$ cat config.mk
export PLATFORM = asap7
export DESIGN_NAME = ternary_adder_arbiter
export DESIGN_NICKNAME = d
export VERILOG_FILES = /design/src/rtl/ternary_pkg.sv /design/src/rtl/ternary_adder_configurable.sv /design/src/rtl/ternary_rr_arbiter.sv /design/src/rtl/ternary_adder_arbiter.sv
export SDC_FILE = /design/constraint.sdc
export NUM_CORES = 1
export LEC_CHECK = 0
export ABC_AREA = 1
export BUFFER_PORTS_ARGS = -buffer_cell BUFx2_ASAP7_75t_R
export CORE_ASPECT_RATIO = 1.1
export CORE_MARGIN = 1
export CORE_UTILIZATION = 45
export CORNER = BC
export CTS_CLUSTER_SIZE = 40
export DETAILED_ROUTE_END_ITERATION = 7
export MAX_ROUTING_LAYER = M5
export PLACE_DENSITY = 0.74
export SYNTH_ARGS = -nofsm -noshare
export SYNTH_HDL_FRONTEND = slang
export SYNTH_SLANG_ARGS = --single-unit
$ cat constraint.sdc
# times in ps, capacitances in fF
create_clock -name clk -period 6840 [get_ports clk]
set_clock_uncertainty 20 [all_clocks]
set_input_delay 684 -clock clk [delete_from_list [all_inputs] [get_ports clk]]
set_output_delay 684 -clock clk [all_outputs]
set_load 2 [all_outputs]
$ cat src/rtl/ternary_pkg.sv
// Balanced-ternary base types and digit-level arithmetic helpers shared by the ternary datapath.
// Trits use a 2-bit code; the unused code 2'b10 is treated as zero by every helper.
package ternary_pkg;

    typedef logic [1:0] trit_t;

    localparam trit_t T_ZERO = 2'b00;
    localparam trit_t T_POS  = 2'b01;
    localparam trit_t T_NEG  = 2'b11;

    typedef struct packed {
        trit_t carry;
        trit_t digit;
    } trit_sum_t;

    // Carry-out of one digit position as a function of its carry-in.
    typedef struct packed {
        trit_t on_neg;
        trit_t on_zero;
        trit_t on_pos;
    } carry_map_t;

    function automatic logic signed [2:0] trit_to_int(input trit_t t);
        case (t)
            T_POS:   trit_to_int = 3'sb001;
            T_NEG:   trit_to_int = 3'sb111;
            default: trit_to_int = 3'sb000;
        endcase
    endfunction

    function automatic trit_sum_t trit_full_add(input trit_t a, input trit_t b, input trit_t c);
        logic signed [2:0] s;
        s = trit_to_int(a) + trit_to_int(b) + trit_to_int(c);
        case (s)
            3'sb101: trit_full_add = '{carry: T_NEG,  digit: T_ZERO};
            3'sb110: trit_full_add = '{carry: T_NEG,  digit: T_POS};
            3'sb111: trit_full_add = '{carry: T_ZERO, digit: T_NEG};
            3'sb001: trit_full_add = '{carry: T_ZERO, digit: T_POS};
            3'sb010: trit_full_add = '{carry: T_POS,  digit: T_NEG};
            3'sb011: trit_full_add = '{carry: T_POS,  digit: T_ZERO};
            default: trit_full_add = '{carry: T_ZERO, digit: T_ZERO};
        endcase
    endfunction

    function automatic carry_map_t carry_map_of(input trit_t a, input trit_t b);
        trit_sum_t n;
        trit_sum_t z;
        trit_sum_t p;
        n = trit_full_add(a, b, T_NEG);
        z = trit_full_add(a, b, T_ZERO);
        p = trit_full_add(a, b, T_POS);
        carry_map_of = '{on_neg: n.carry, on_zero: z.carry, on_pos: p.carry};
    endfunction

    function automatic trit_t carry_map_apply(input carry_map_t m, input trit_t c);
        case (c)
            T_NEG:   carry_map_apply = m.on_neg;
            T_POS:   carry_map_apply = m.on_pos;
            default: carry_map_apply = m.on_zero;
        endcase
    endfunction

    // Composition: carry passes through 'first' (lower digits) then 'second'.
    function automatic carry_map_t carry_map_then(input carry_map_t first, input carry_map_t second);
        carry_map_then.on_neg  = carry_map_apply(second, first.on_neg);
        carry_map_then.on_zero = carry_map_apply(second, first.on_zero);
        carry_map_then.on_pos  = carry_map_apply(second, first.on_pos);
    endfunction

endpackage

$ cat src/rtl/ternary_adder_configurable.sv
// Combinational balanced-ternary adder: ripple carry (USE_CLA=0) or prefix-tree lookahead (USE_CLA=1).
// Any other USE_CLA value builds the ripple form.
module ternary_adder_configurable
    import ternary_pkg::*;
#(
    parameter int WIDTH   = 27,
    parameter int USE_CLA = 0
) (
    input  trit_t [WIDTH-1:0] a,
    input  trit_t [WIDTH-1:0] b,
    input  trit_t             cin,
    output trit_t [WIDTH-1:0] sum,
    output trit_t             cout
);

    generate
        if (USE_CLA == 1) begin : g_cla
            // Kogge-Stone prefix of per-digit carry maps, then every carry resolved from cin directly.
            always_comb begin
                carry_map_t pre [WIDTH];
                trit_sum_t  r;
                trit_t      c;
                sum  = '0;
                cout = T_ZERO;
                for (int i = 0; i < WIDTH; i++) begin
                    pre[i] = carry_map_of(a[i], b[i]);
                end
                for (int l = 0; l < $clog2(WIDTH); l++) begin
                    for (int i = WIDTH - 1; i >= (1 << l); i--) begin
                        pre[i] = carry_map_then(pre[i - (1 << l)], pre[i]);
                    end
                end
                c = cin;
                for (int i = 0; i < WIDTH; i++) begin
                    r      = trit_full_add(a[i], b[i], c);
                    sum[i] = r.digit;
                    c      = carry_map_apply(pre[i], cin);
                end
                cout = c;
            end
        end else begin : g_ripple
            // Digit-serial carry chain.
            always_comb begin
                trit_sum_t r;
                trit_t     c;
                sum  = '0;
                cout = T_ZERO;
                c    = cin;
                for (int i = 0; i < WIDTH; i++) begin
                    r      = trit_full_add(a[i], b[i], c);
                    sum[i] = r.digit;
                    c      = r.carry;
                end
                cout = c;
            end
        end
    endgenerate

endmodule

$ cat src/rtl/ternary_rr_arbiter.sv
// Combinational round-robin grant: searches ptr, ptr+1, ... (mod N) and picks the first requester.
module ternary_rr_arbiter #(
    parameter  int N  = 4,
    localparam int IW = $clog2(N)
) (
    input  logic [N-1:0]  req,
    input  logic [IW-1:0] ptr,
    output logic [N-1:0]  grant,
    output logic [IW-1:0] grant_idx,
    output logic          any_grant
);

    // First-hit search in rotated order; the wider index absorbs the wrap for non-power-of-two N.
    always_comb begin
        logic [IW:0]   idx_w;
        logic [IW-1:0] idx;
        logic          hit;
        grant     = '0;
        grant_idx = '0;
        any_grant = 1'b0;
        for (int k = 0; k < N; k++) begin
            idx_w      = {1'b0, ptr} + (IW + 1)'(k);
            idx_w      = (idx_w >= (IW + 1)'(N)) ? (idx_w - (IW + 1)'(N)) : idx_w;
            idx        = idx_w[IW-1:0];
            hit        = !any_grant && req[idx];
            grant[idx] = grant[idx] | hit;
            grant_idx  = hit ? idx : grant_idx;
            any_grant  = any_grant | hit;
        end
    end

endmodule

$ cat src/rtl/ternary_adder_arbiter.sv
// Round-robin sharing of one ternary adder among NREQ clients with a registered valid/ready result.
// Define TERNARY_ARB_STATS_EN to add per-requester saturating grant counters (grant_cnt).
module ternary_adder_arbiter
    import ternary_pkg::*;
#(
    parameter  int NREQ    = 4,
    parameter  int WIDTH   = 27,
    parameter  int USE_CLA = 0,
    localparam int IDW     = $clog2(NREQ)
) (
    input  logic                        clk,
    input  logic                        rst_n,
    input  logic  [NREQ-1:0]            req_valid,
    output logic  [NREQ-1:0]            req_ready,
    input  trit_t [NREQ-1:0][WIDTH-1:0] req_a,
    input  trit_t [NREQ-1:0][WIDTH-1:0] req_b,
    input  trit_t [NREQ-1:0]            req_cin,
    output logic                        rsp_valid,
    input  logic                        rsp_ready,
    output logic  [IDW-1:0]             rsp_id,
    output trit_t [WIDTH-1:0]           rsp_sum,
    output trit_t                       rsp_cout
`ifdef TERNARY_ARB_STATS_EN
    ,
    output logic  [NREQ-1:0][15:0]      grant_cnt
`endif
);

    logic [IDW-1:0]    ptr_r;
    logic              rsp_valid_r;
    logic [IDW-1:0]    rsp_id_r;
    trit_t [WIDTH-1:0] rsp_sum_r;
    trit_t             rsp_cout_r;

    logic [NREQ-1:0]   grant_s;
    logic [IDW-1:0]    grant_idx_s;
    logic              any_grant_s;
    logic              can_accept_s;
    logic              accept_s;
    logic [IDW-1:0]    ptr_next_s;
    trit_t [WIDTH-1:0] op_a_s;
    trit_t [WIDTH-1:0] op_b_s;
    trit_t             op_cin_s;
    trit_t [WIDTH-1:0] sum_s;
    trit_t             cout_s;

    ternary_rr_arbiter #(.N(NREQ)) u_arb (
        .req       (req_valid),
        .ptr       (ptr_r),
        .grant     (grant_s),
        .grant_idx (grant_idx_s),
        .any_grant (any_grant_s)
    );

    // A held result blocks new grants unless it is consumed on this same edge.
    assign can_accept_s = !rsp_valid_r || rsp_ready;
    assign accept_s     = can_accept_s && any_grant_s;
    assign req_ready    = can_accept_s ? grant_s : '0;
    assign ptr_next_s   = (grant_idx_s == IDW'(NREQ - 1)) ? '0 : (grant_idx_s + IDW'(1));

    // Operand mux from the granted requester.
    always_comb begin
        op_a_s   = '0;
        op_b_s   = '0;
        op_cin_s = T_ZERO;
        if (any_grant_s) begin
            op_a_s   = req_a[grant_idx_s];
            op_b_s   = req_b[grant_idx_s];
            op_cin_s = req_cin[grant_idx_s];
        end else begin
            op_cin_s = T_ZERO;
        end
    end

    ternary_adder_configurable #(.WIDTH(WIDTH), .USE_CLA(USE_CLA)) u_add (
        .a    (op_a_s),
        .b    (op_b_s),
        .cin  (op_cin_s),
        .sum  (sum_s),
        .cout (cout_s)
    );

    // Round-robin pointer moves just past each accepted requester.
    always_ff @(posedge clk or negedge rst_n) begin
        if (!rst_n) begin
            ptr_r <= '0;
        end else if (accept_s) begin
            ptr_r <= ptr_next_s;
        end
    end

    // Result register; a drain without a new accept keeps the payload and clears only valid.
    always_ff @(posedge clk or negedge rst_n) begin
        if (!rst_n) begin
            rsp_valid_r <= 1'b0;
            rsp_id_r    <= '0;
            rsp_sum_r   <= '0;
            rsp_cout_r  <= T_ZERO;
        end else if (accept_s) begin
            rsp_valid_r <= 1'b1;
            rsp_id_r    <= grant_idx_s;
            rsp_sum_r   <= sum_s;
            rsp_cout_r  <= cout_s;
        end else if (rsp_ready) begin
            rsp_valid_r <= 1'b0;
        end
    end

    assign rsp_valid = rsp_valid_r;
    assign rsp_id    = rsp_id_r;
    assign rsp_sum   = rsp_sum_r;
    assign rsp_cout  = rsp_cout_r;

`ifdef TERNARY_ARB_STATS_EN
    logic [NREQ-1:0][15:0] grant_cnt_r;

    // Per-requester accept counters, saturating at all-ones.
    always_ff @(posedge clk or negedge rst_n) begin
        if (!rst_n) begin
            grant_cnt_r <= '0;
        end else begin
            for (int i = 0; i < NREQ; i++) begin
                if (accept_s && grant_s[i] && (grant_cnt_r[i] != 16'hFFFF)) begin
                    grant_cnt_r[i] <= grant_cnt_r[i] + 16'd1;
                end
            end
        end
    end

    assign grant_cnt = grant_cnt_r;
`endif

endmodule

== Yosys cells after proc, flatten, opt, wreduce, memory -nomap -nowiden ==
Cells that the tools add are included.

* Register bits after elaboration: 61
* Word-level logic and storage cells: 609
* Bits of input ports: 447
* Output and inout bits: 63

* Muxes and demuxes: 156
* Reductions and logical operators: 14
* Bitwise logic cells: 8
* Add/subtract/negate cells: 62
* Magnitude comparators: 13
* Equality and inequality tests: 325

{| class="wikitable"
|+ Operators with widths
! cell !! number
|-
| 4-bit one-hot mux with 6 select lines || 27
|-
| 3-bit one-hot mux with 2 select lines || 81
|-
| 3-bit == test (second input constant) || 81
|-
| 54-bit binary-select mux with 2-bit select || 2
|-
| 54-bit two-way mux || 4
|-
| 2-bit == test (second input constant) || 82
|-
| 3-bit adder || 54
|-
| 2-bit by 1-bit == test with 1-bit output (second input constant) || 81
|-
| 3-bit by 2-bit == test with 1-bit output (second input constant) || 54
|-
| 3-bit by 1-bit == test with 1-bit output (second input constant) || 27
|-
| 2-bit two-way mux || 11
|-
| 1-bit binary-select mux with 2-bit select || 8
|-
| 2-bit by 3-bit < comparator with 1-bit output (second input constant) || 5
|-
| 1-bit two-way mux || 14
|-
| 4-bit bitwise mux || 3
|-
| 3-bit >= comparator (second input constant) || 3
|-
| 1-bit demux with 2-bit select || 4
|-
| 2-bit by 1-bit >= comparator with 1-bit output (second input constant) || 4
|-
| 1-bit logical AND || 8
|-
| 2-bit by 1-bit subtractor with 2-bit output (second input constant) || 4
|-
| 1-bit bitwise OR || 7
|-
| 2-bit by 2-bit adder with 3-bit output (second input constant) || 2
|-
| 4-bit AND || 1
|-
| 2-bit binary-select mux with 2-bit select || 1
|-
| 7 further kinds || 10
|}

== Longest topological paths before layout ==
Gate-level depths: netlist of run 1.

* Depth after elaboration: 152
* Mapped depth: 202
* Mapped depth without buffers: 188

== Modules after synthesis ==
A second synthesis of run 1 with hierarchy kept.

* Cell total of the unflattened synthesis: 2400
* Area total of the unflattened synthesis: 237.319 sq um

{| class="wikitable"
|+ By module, submodules not included
! module !! times used !! seq. area each (sq um) !! area an instance (sq um) !! cells an instance
|-
| ternary_adder_arbiter || 1 || 23.124 || 140.245 || 1453
|-
| ternary_adder_configurable || 1 || 0.000 || 88.778 || 874
|-
| ternary_rr_arbiter || 1 || 0.000 || 8.296 || 73
|}

== Worst setup path after synthesis of run 1 ==
No wires, ideal clock.

* Kind: input-to-reg
* Start: in req_valid[0]
* End: reg rsp_sum_r, in the netlist rsp_sum[52]
* Path buffers: 11
* Slack: 2179.7 ps
* Arrival: 4625.7 ps
* Setup time: 14.7 ps
* Data required time: 6805.3 ps
* Stages on the path: 160
* Cell sequence: NOR2x1 NOR2x1 NOR2x1 OAI21x1 NOR2x1 OAI21x1 BUFx2 BUFx2 BUFx2 BUFx2 BUFx2 BUFx2 BUFx2 BUFx2 BUFx2 BUFx2 BUFx2 OA21x2 [124 not listed] XOR2x2 AND2x2 AO21x1 FAx1 XNOR2x2 NAND2x1 OA21x2 FAx1 NAND2x1 AND2x2 XOR2x2 XOR2x2 NOR2x1 XNOR2x2 INVx1 NAND2x1 AO21x1 OA22x2

* Word-level cells in the longest chain between the ends: 150
* Elaborated cells on any way between the ends: 517
* Classes of those cells: 54 x add/sub; 324 x eq/ne; 129 x mux; 3 x bitwise; 7 x reduce/logical

{| class="wikitable"
|+ RTL lines
! element !! line !! text
|-
| from (decl) || ternary_adder_arbiter.sv:13 || <nowiki>input logic [NREQ-1:0] req_valid,</nowiki>
|-
| 1-bit binary-select mux with 2-bit select || ternary_rr_arbiter.sv:25 || <nowiki>hit = !any_grant && req[idx];</nowiki>
|-
| 1-bit two-way mux (implied by the code) || ternary_rr_arbiter.sv:25 ||
|-
| 1-bit logical NOT || ternary_rr_arbiter.sv:25 ||
|-
| 1-bit logical AND || ternary_rr_arbiter.sv:25 ||
|-
| 1-bit bitwise OR || ternary_rr_arbiter.sv:28 || <nowiki>any_grant = any_grant | hit;</nowiki>
|-
| 1-bit logical NOT || ternary_rr_arbiter.sv:25 ||
|-
| 1-bit logical AND || ternary_rr_arbiter.sv:25 ||
|-
| 1-bit bitwise OR || ternary_rr_arbiter.sv:28 ||
|-
| [134 not listed] || - ||
|-
| 3-bit adder || ternary_pkg.sv:33 || <nowiki>s = trit_to_int(a) + trit_to_int(b) + trit_to_int(c);</nowiki>
|-
| 3-bit by 2-bit == test with 1-bit output (tied with other cells) || ternary_pkg.sv:34 || <nowiki>case (s)</nowiki>
|-
| 4-bit one-hot mux with 6 select lines || ternary_pkg.sv:34 ||
|-
| 2-bit == test or 2-bit by 1-bit == test with 1-bit output (tied branches) || ternary_pkg.sv:24 || <nowiki>case (t)</nowiki>
|-
| 3-bit one-hot mux with 2 select lines || ternary_pkg.sv:24 ||
|-
| 3-bit adder || ternary_pkg.sv:33 ||
|-
| 3-bit by 2-bit == test with 1-bit output (tied with other cells) || ternary_pkg.sv:34 ||
|-
| 4-bit one-hot mux with 6 select lines || ternary_pkg.sv:34 ||
|-
| to (signal assigned) || ternary_adder_arbiter.sv:102 || <nowiki>rsp_sum_r <= sum_s;</nowiki>
|-
| to (decl) || ternary_adder_arbiter.sv:32 || <nowiki>trit_t [WIDTH-1:0] rsp_sum_r;</nowiki>
|}

Parallel ways exist; a longest one is shown, timed or not. The select of a mux whose other input is x is not followed.
A chain may end at the register's enable or synchronous reset.

== Worst setup path in the final report of run 1 ==
* Start: in req_valid[3]
* End: reg rsp_cout_r[0], in the netlist rsp_cout[0]

* Word-level cells in the longest chain between the ends: 150
* Elaborated cells on any way between the ends: 517
* Classes of those cells: 54 x add/sub; 324 x eq/ne; 129 x mux; 3 x bitwise; 7 x reduce/logical

{| class="wikitable"
|+ RTL lines
! element !! line !! text
|-
| 1-bit binary-select mux with 2-bit select || ternary_rr_arbiter.sv:25 ||
|-
| 1-bit two-way mux (implied by the code) || ternary_rr_arbiter.sv:25 ||
|-
| 1-bit logical NOT || ternary_rr_arbiter.sv:25 ||
|-
| 1-bit logical AND || ternary_rr_arbiter.sv:25 ||
|-
| 1-bit bitwise OR || ternary_rr_arbiter.sv:28 ||
|-
| 1-bit logical NOT || ternary_rr_arbiter.sv:25 ||
|-
| 1-bit logical AND || ternary_rr_arbiter.sv:25 ||
|-
| 1-bit bitwise OR || ternary_rr_arbiter.sv:28 ||
|-
| [134 not listed] || - ||
|-
| 3-bit adder || ternary_pkg.sv:33 ||
|-
| 3-bit by 2-bit == test with 1-bit output (tied with other cells) || ternary_pkg.sv:34 ||
|-
| 4-bit one-hot mux with 6 select lines || ternary_pkg.sv:34 ||
|-
| 2-bit == test or 2-bit by 1-bit == test with 1-bit output (tied branches) || ternary_pkg.sv:24 ||
|-
| 3-bit one-hot mux with 2 select lines || ternary_pkg.sv:24 ||
|-
| 3-bit adder || ternary_pkg.sv:33 ||
|-
| 3-bit by 2-bit == test with 1-bit output (tied with other cells) || ternary_pkg.sv:34 ||
|-
| 4-bit one-hot mux with 6 select lines || ternary_pkg.sv:34 ||
|-
| to (signal assigned) || ternary_adder_arbiter.sv:103 || <nowiki>rsp_cout_r <= cout_s;</nowiki>
|-
| to (decl) || ternary_adder_arbiter.sv:33 || <nowiki>trit_t rsp_cout_r;</nowiki>
|}

Parallel ways exist; a longest one is shown, timed or not. The select of a mux whose other input is x is not followed.

==> impl_metrics.env, run 1 <==
export IMPL_run_status="complete, no violations"
export IMPL_worst_path_max_fanout=60
export IMPL_setup_viol=0
export IMPL_cts_tree="done"
export IMPL_drv_slew=0
export IMPL_yosys_warnings=1
export IMPL_synth_seq_cells=61
export IMPL_dp_final_hpwl_um=4460
export IMPL_h_tree_depth=3
export IMPL_placedCellCount=2150
export IMPL_wl_m2_um=1820
export IMPL_ctsResizeCount=0
export IMPL_rrSetupSlack_ps=2447
export IMPL_holdBufCountCts=0
export IMPL_syn_inst=1506
export IMPL_fin_crit_sh=0.718
export IMPL_die_h_um=22.4
export IMPL_area_delta_synth_final_pct=23.7
export IMPL_clk_pin_slew_ps=17
export IMPL_path_buf_inv=24
export IMPL_vias=16220
export IMPL_clock_root_buffer="BUFx4"
export IMPL_cts_buffers=9
export IMPL_period_minus_slack_ps=4913
export IMPL_drt_iter0_drc=271
export IMPL_slowest_stage="FAx1"
export IMPL_layoutNonFillerInstCount=2165
export IMPL_grt_max_degree=68
export IMPL_final_common_cell="BUFx2"
export IMPL_core_area_um2=375
export IMPL_seqCellArea_um2=23.1
export IMPL_rows=75
export IMPL_n_fill_cell=2156
export IMPL_arrival_ps=4925
export IMPL_cts_buffer_depth=2
export IMPL_slowest_delay_ps=95
export IMPL_die_area_um2=461
export IMPL_multi_input_area_um2=132
export IMPL_ant_nets=0
export IMPL_cts_sinks=61
export IMPL_wl_m4_um=651
export IMPL_overflow=0
export IMPL_grt_pass1_wl_um=8030
export IMPL_final_cell_mix="BUFx2 (510), OA21x2 (276), INVx1 (197), OAI21x1 (132)"
export IMPL_clock_latency_ps=47
export IMPL_worstPathRequired_ps=6852
export IMPL_crit_path_end_kind="register"
export IMPL_fmax_mhz=204
export IMPL_crit_type="input port to register"
export IMPL_drc_errors=0
export IMPL_dr_pass1_iters=4
export IMPL_path_delay_family="adder cells"
export IMPL_gp_congestion=0.694
export IMPL_cts_setup_buffers=0
export IMPL_drv_cap=0
export IMPL_crit_top_cell="FAx1"
export IMPL_finalHoldViolCount=0
export IMPL_via_per_inst=7.49
export IMPL_start_util=0.455
export IMPL_syn_area_um2=171
export IMPL_port_buffers=509
export IMPL_rsz0062_at_grt="no"
export IMPL_fin_nets=2493
export IMPL_avgRoutedWirePerCell_um=2.48
export IMPL_fp_dieW_um=20.6
export IMPL_track_usage=0.177
export IMPL_ys_seq_area_frac=0.135
export IMPL_drive_gt1_frac=0.467
export IMPL_worstMarginPinSlew_ps=238
export IMPL_finalSetupTns_ps=0
export IMPL_diodes=0
export IMPL_synth_cell_types=38
export IMPL_slew_headroom=0.257
export IMPL_ios=510
export IMPL_hold_class="register to register"
export IMPL_grt_pass1_vias=15636
export IMPL_dr_wl_m3_um=2510
export IMPL_syn_area_per_cell_um2=0.113
export IMPL_cp_start_kind="input port"
export IMPL_routed_wirelength_um=5360
==> registers in the layout, summed over array words and instances, names as in the netlist <==
name	flops
rsp_sum	54
rsp_cout	2
ptr_r	2
rsp_valid	1
rsp_id	2
==> cell usage after synthesis (all sizes together) <==
master,instances,area share
AND2,28,0.014
AND3,29,0.015
AND4,1,0.00060
AO21,95,0.049
AO22,77,0.059
AO221,14,0.012
AO32,4,0.0027
AOI21,95,0.065
AOI22,30,0.026
AOI221,2,0.0024
BUF,85,0.038
DFFASRHQN,61,0.14
FA,35,0.042
INV,203,0.053
NAND2,103,0.056
NAND3,34,0.033
NOR2,96,0.051
NOR3,20,0.019
OA21,276,0.16
OA211,9,0.0061
OA22,4,0.0034
OAI21,132,0.090
OAI22,1,0.00085
OR2,8,0.0041
OR3,3,0.0015
OR4,1,0.00060
TIEHI,1,0.00026
XNOR2,17,0.016
XOR2,42,0.039
==> cells by family after synthesis <==
| group | after synthesis | share of synthesized area |
|---|---|---|
| AO/OA/AOI/OAI | 739 | 0.481 |
| XOR/XNOR | 59 | 0.0556 |
| adder cells (fa/ha/maj) | 35 | 0.0418 |
| buffers and inverters | 288 | 0.0908 |
| flip-flops | 61 | 0.135 |
| other | 1 | 0.000256 |
| AND/OR/NAND/NOR | 323 | 0.195 |
==> metrics by stage <==
| step | utilization | hold WS [ps] | cell area, um2 | setup slack, ps |
|---|---|---|---|---|
| CTS | 0.563 | 18.8 | 211 | 1963 |
| global placement | 0.558 | 18.2 | 209 | 2016 |
| finish | 0.563 | 18.8 | 211 | 1927 |
| global route | 0.563 | 19.7 | 211 | 1768 |
| floorplan | - | 16.9 | 173 | 2180 |
| detailed placement | 0.559 | 18.6 | 210 | 1911 |
==> metal layers <==
| metal | track usage | vias up | share of wire |
|---|---|---|---|
| M4 | 0.0464 | 312 | 0.12 |
| M6 | - | 0 | 0 |
| M1 | - | 6096 | - |
| M7 | - | - | 0 |
| M3 | 0.271 | 1235 | 0.47 |
| M2 | 0.294 | 8577 | 0.34 |
| M5 | 0.0553 | 0 | 0.069 |
==> worst paths after layout <==
| check | start | end | cells after the start |
|---|---|---|---|
| max in group asynchronous | rst_n | rsp_sum[13] | 1 |
| setup / recovery | req_valid[3] | rsp_cout[0] | 151 |
| hold reg to reg | rsp_sum[26] | rsp_sum[26] | 1 |
| setup reg to reg | ptr_r[0] | rsp_cout[0] | 151 |
| hold / removal | rsp_sum[26] | rsp_sum[26] | 1 |
| min in group asynchronous | rst_n | rsp_sum[52] | 1 |
==> area by class of cell <==
cell class	instances	share of cell area
Clock buffer	12	0.00662
Clock inverter	3	0.00110
Inverter	203	0.0427
Multi-Input combinational cell	1156	0.626
Sequential cell	61	0.109
Tap cell	150	0.0207
Tie cell	61	0.0126
Timing Repair Buffer	519	0.181
==> worst register-to-register path: cells and delay by family, from the launching register on <==
kind	cells	stage delay, ps
xor gates and xnor gates	17	507
buffers and inverters	24	594
adders and majority gates	24	1479
and+or+nand+nor	37	691
AOI/OAI and AO/OA	49	987
DFF	1	101
Power of run 1 is left out: the tool's default activity adds up to more than one toggle a clock period on the data nets, which glitch-free logic cannot reach.
==> inputs of run 2 (changes only) <==
Clock period 6840 ps to 4780 ps, I/O delays scaled along.
==> run 2 against run 1 <==
  * Via count down 0.48%
  * Highest routed layer unchanged
  * Sequential share of layout area is essentially flat
  * Utilization down 0.13 points
  * Global-route usage down 0.23 points
  * Hold slack got worse by 0.47 ps
  * Clock-buffer cell count decreased by 3
  * Design area down 0.23%
==> impl_metrics.env, run 2 (synthesis gave the netlist of run 1 again) <==
export IMPL_h_tree_depth=3
export IMPL_routed_wirelength_um=5260
export IMPL_grt_pass1_wl_um=7940
export IMPL_start_util=0.455
export IMPL_drc_errors=0
export IMPL_arrival_ps=4611
export IMPL_track_usage=0.175
export IMPL_multi_input_area_um2=132
export IMPL_cts_tree="done"
export IMPL_overflow=0
export IMPL_slowest_delay_ps=97
export IMPL_slew_headroom=0.201
export IMPL_vias=16142
export IMPL_setup_viol=0
export IMPL_n_fill_cell=2124
export IMPL_grt_pass1_vias=15366
export IMPL_drv_slew=0
export IMPL_fmax_mhz=218
export IMPL_dp_final_hpwl_um=4420
export IMPL_ctsResizeCount=0
export IMPL_via_per_inst=7.46
export IMPL_dr_pass1_iters=4
export IMPL_avgRoutedWirePerCell_um=2.43
export IMPL_reg2reg_depth=147
export IMPL_fp_dieW_um=20.6
export IMPL_rrSetupSlack_ps=496
export IMPL_slowest_stage="FAx1"
export IMPL_clock_root_buffer="BUFx4"
export IMPL_ant_nets=0
export IMPL_hold_class="register to register"
export IMPL_largest_reg_flops=54
export IMPL_fin_crit_sh=0.962
export IMPL_cts_buffers=9
export IMPL_area_delta_synth_final_pct=23.5
export IMPL_final_cell_mix="BUFx2 (509), OA21x2 (276), INVx1 (197), OAI21x1 (132)"
export IMPL_holdBufCountCts=0
export IMPL_drv_cap=0
export IMPL_gp_congestion=0.688
export IMPL_grt_max_degree=62
export IMPL_rows=75
export IMPL_whs_path_depth=1
export IMPL_crit_type="input port to register"
export IMPL_fin_nets=2492
export IMPL_cts_buffer_depth=2
export IMPL_worstPathRequired_ps=4795
export IMPL_drt_iter0_drc=267
export IMPL_finalSetupTns_ps=0
export IMPL_worstMarginPinSlew_ps=256
export IMPL_cts_setup_buffers=0
export IMPL_run_status="complete, no violations"
export IMPL_worst_path_max_fanout=55
export IMPL_core_area_um2=375
export IMPL_final_common_cell="BUFx2"
export IMPL_finalHoldViolCount=0
export IMPL_period_minus_slack_ps=4596
export IMPL_seqCellArea_um2=23.1
export IMPL_crit_top_cell="FAx1"
export IMPL_die_area_um2=461
export IMPL_ios=510
export IMPL_cts_sinks=61
export IMPL_clk_pin_slew_ps=18
export IMPL_die_h_um=22.4
export IMPL_cp_start_kind="input port"
export IMPL_crit_path_end_kind="register"
export IMPL_drive_gt1_frac=0.467
export IMPL_rsz0062_at_grt="no"
export IMPL_port_buffers=509
export IMPL_diodes=0
export IMPL_clock_latency_ps=49
==> run 2: changes by cell type in the layout (fill, tap and decap cells not counted) <==
cell and change:
BUFx12 -1, BUFx16f -1, BUFx2 -1, BUFx3 +1, BUFx6f -1, BUFx8 -1
INVx3 +2, INVx4 -1, INVx5 +3
==> run 2: worst paths after layout <==
check	startpoint	endpoint
worst max-delay path	req_valid[0]	rsp_sum[52]
max in group asynchronous	rst_n	rsp_sum[13]
min in group asynchronous	rst_n	rsp_sum[52]
worst max register to register	ptr_r[0]	rsp_sum[52]
worst min-delay path	rsp_sum[26]	rsp_sum[26]
worst min register to register	rsp_sum[26]	rsp_sum[26]
==> run 2: final cells by class <==
class	count	share of cell area
multi-input combinational	1156	0.627
timing repair buffer	518	0.180
sequential	61	0.110
inverter	203	0.0428
tap	150	0.0208
tie	61	0.0127
clock buffer	9	0.00436
clock inverter	7	0.00284
==> run 2: critical path: cells and delay by family <==
kind | cells | cell delay, ps
simple gates | 36 | 671
xor+xnor | 17 | 504
buf+inv | 22 | 458
compound gates | 48 | 962
fa+ha+maj | 24 | 1500
==> run 2: routing by layer <==
layer | vias up | part of all wire | track usage | wire, um
M3 | 1225 | 0.47 | 0.273 | 2490
M5 | 0 | 0.063 | 0.0480 | 329
M2 | 8518 | 0.35 | 0.291 | 1840
M4 | 303 | 0.11 | 0.0439 | 600
M7 | - | 0 | - | 0
M6 | 0 | 0 | - | 0
M1 | 6096 | - | - | -
==> run 2: per-stage QoR <==
step           std cells  hold WS (ps)   util  setup slack [ps]  area [um2]
3_5_place_dp        2149          18.4  0.558               150         209
6_report            2165          18.3  0.562               184         211
2_1_floorplan       1566          16.9      -               326         173
4_1_cts             2165          18.5  0.562               199         211
3_3_place_gp        2149          18.1  0.558               262         209
5_1_grt             2165          19.4  0.562              13.8         211
Power of run 2 is left out for the same reason.
==> inputs of run 3 (changes only) <==
Settings changed: RECOVER_POWER set to 100.
==> run 3 against run 2 <==
  * Final cell count unchanged
  * Maximum frequency hardly changed
  * Flip-flop and latch count did not move
  * Die area unchanged
  * Non-clock buffer count did not move
  * Worst setup slack got worse by 3.4 ps
  * First-iteration DRC count shrank 0.75%
  * Via count is essentially flat
  * Global-route usage is the same
==> impl_metrics.env, run 3 (synthesis gave the netlist of run 1 again) <==
export IMPL_drt_iter0_drc=265
export IMPL_arrival_ps=4614
export IMPL_drc_errors=0
export IMPL_cts_setup_buffers=0
export IMPL_clk_pin_slew_ps=18
export IMPL_cts_buffers=9
export IMPL_final_area_um2=211
export IMPL_track_usage=0.175
export IMPL_worstMarginPinSlew_ps=290
export IMPL_top_layer="M5"
export IMPL_fmax_mhz=217
export IMPL_h_tree_depth=3
export IMPL_hold_class="register to register"
export IMPL_start_util=0.455
export IMPL_holdBufCountCts=0
export IMPL_seqCellArea_um2=23.1
export IMPL_cp_start_kind="input port"
export IMPL_fin_nets=2492
export IMPL_ctsResizeCount=0
export IMPL_gp_congestion=0.688
export IMPL_cts_sinks=61
export IMPL_via_per_inst=7.46
export IMPL_core_area_um2=375
export IMPL_crit_type="input port to register"
export IMPL_port_buffers=509
export IMPL_slowest_stage="FAx1"
export IMPL_overflow=0
export IMPL_avgRoutedWirePerCell_um=2.43
export IMPL_multi_input_area_um2=132
export IMPL_drv_slew=0
export IMPL_ios=510
export IMPL_grt_pass1_vias=15366
export IMPL_fin_crit_sh=0.962
export IMPL_dr_wl_m3_um=2490
export IMPL_crit_path_end_kind="register"
export IMPL_finalHoldViolCount=0
export IMPL_fp_dieW_um=20.6
export IMPL_finalSetupTns_ps=0
export IMPL_clock_latency_ps=49
export IMPL_largest_reg_flops=54
export IMPL_grt_pass1_wl_um=7940
export IMPL_slew_headroom=0.0924
export IMPL_drv_cap=0
export IMPL_cts_buffer_depth=2
export IMPL_setup_viol=0
export IMPL_final_common_cell="BUFx2"
export IMPL_diodes=0
export IMPL_final_cell_mix="BUFx2 (512), OA21x2 (276), INVx1 (198), OAI21x1 (132)"
export IMPL_cts_tree="done"
export IMPL_wl_m4_um=599
export IMPL_rows=75
export IMPL_wl_m2_um=1840
export IMPL_rsz0062_at_grt="no"
export IMPL_routed_wirelength_um=5260
export IMPL_worst_path_max_fanout=55
export IMPL_die_h_um=22.4
export IMPL_clock_root_buffer="BUFx4"
export IMPL_dr_pass1_iters=4
export IMPL_area_delta_synth_final_pct=23.4
export IMPL_n_fill_cell=2128
export IMPL_ant_nets=0
export IMPL_die_area_um2=461
export IMPL_dp_final_hpwl_um=4420
export IMPL_grt_max_degree=62
export IMPL_slowest_delay_ps=97
export IMPL_crit_top_cell="FAx1"
export IMPL_period_minus_slack_ps=4599
export IMPL_dpl_cell_area_um2=209
export IMPL_run_status="complete, no violations"
export IMPL_worstPathRequired_ps=4795
export IMPL_vias=16143
export IMPL_drive_gt1_frac=0.466
[run 3: changes by cell type in the layout (fill, tap and decap cells not counted)]
| cell | previous run | this run |
|---|---|---|
| BUFx3 | 9 | 6 |
| INVx1 | 197 | 198 |
| BUFx2 | 509 | 512 |
| INVx2 | 5 | 4 |
[run 3: metal layers]
| metal | vias up | GRT usage |
|---|---|---|
| M4 | 303 | 0.0439 |
| M7 | - | - |
| M6 | 0 | - |
| M3 | 1224 | 0.273 |
| M1 | 6096 | - |
| M5 | 0 | 0.0480 |
| M2 | 8520 | 0.291 |
[run 3: layout make-up]
class | instances | share of cell area
Tie cell | 61 | 0.0127
Clock buffer | 9 | 0.00436
Tap cell | 150 | 0.0208
Multi-Input combinational cell | 1156 | 0.627
Sequential cell | 61 | 0.110
Inverter | 203 | 0.0428
Timing Repair Buffer | 518 | 0.180
Clock inverter | 7 | 0.00284
[run 3: per-stage QoR]
step	hold slack [ps]	util	cells	worst slack, ps
final	18.3	0.562	2165	181
after global routing	19.4	0.562	2165	10.4
after CTS	18.5	0.562	2165	199
after detailed placement	18.4	0.558	2149	150
after global placement	18.1	0.558	2149	262
after floorplan	16.9	-	1566	326
[run 3: critical path: cells and delay by family]
kind            cells  cell delay, ps
fa+ha+maj          24            1501
compound gates     48             964
simple gates       36             671
xor+xnor           17             504
buf+inv            22             459
[run 3: final timing paths]
check	from	end	slack [ps]	depth (start not counted)
min	rsp_sum[26]	rsp_sum[26]	18	1
max	req_valid[0]	rsp_sum[52]	181	147
max reg2reg	ptr_r[0]	rsp_sum[52]	493	147
min reg2reg	rsp_sum[26]	rsp_sum[26]	18	1
min in group asynchronous	rst_n	rsp_sum[52]	447	1
max in group asynchronous	rst_n	rsp_sum[13]	4242	1
Power of run 3 is left out for the same reason.
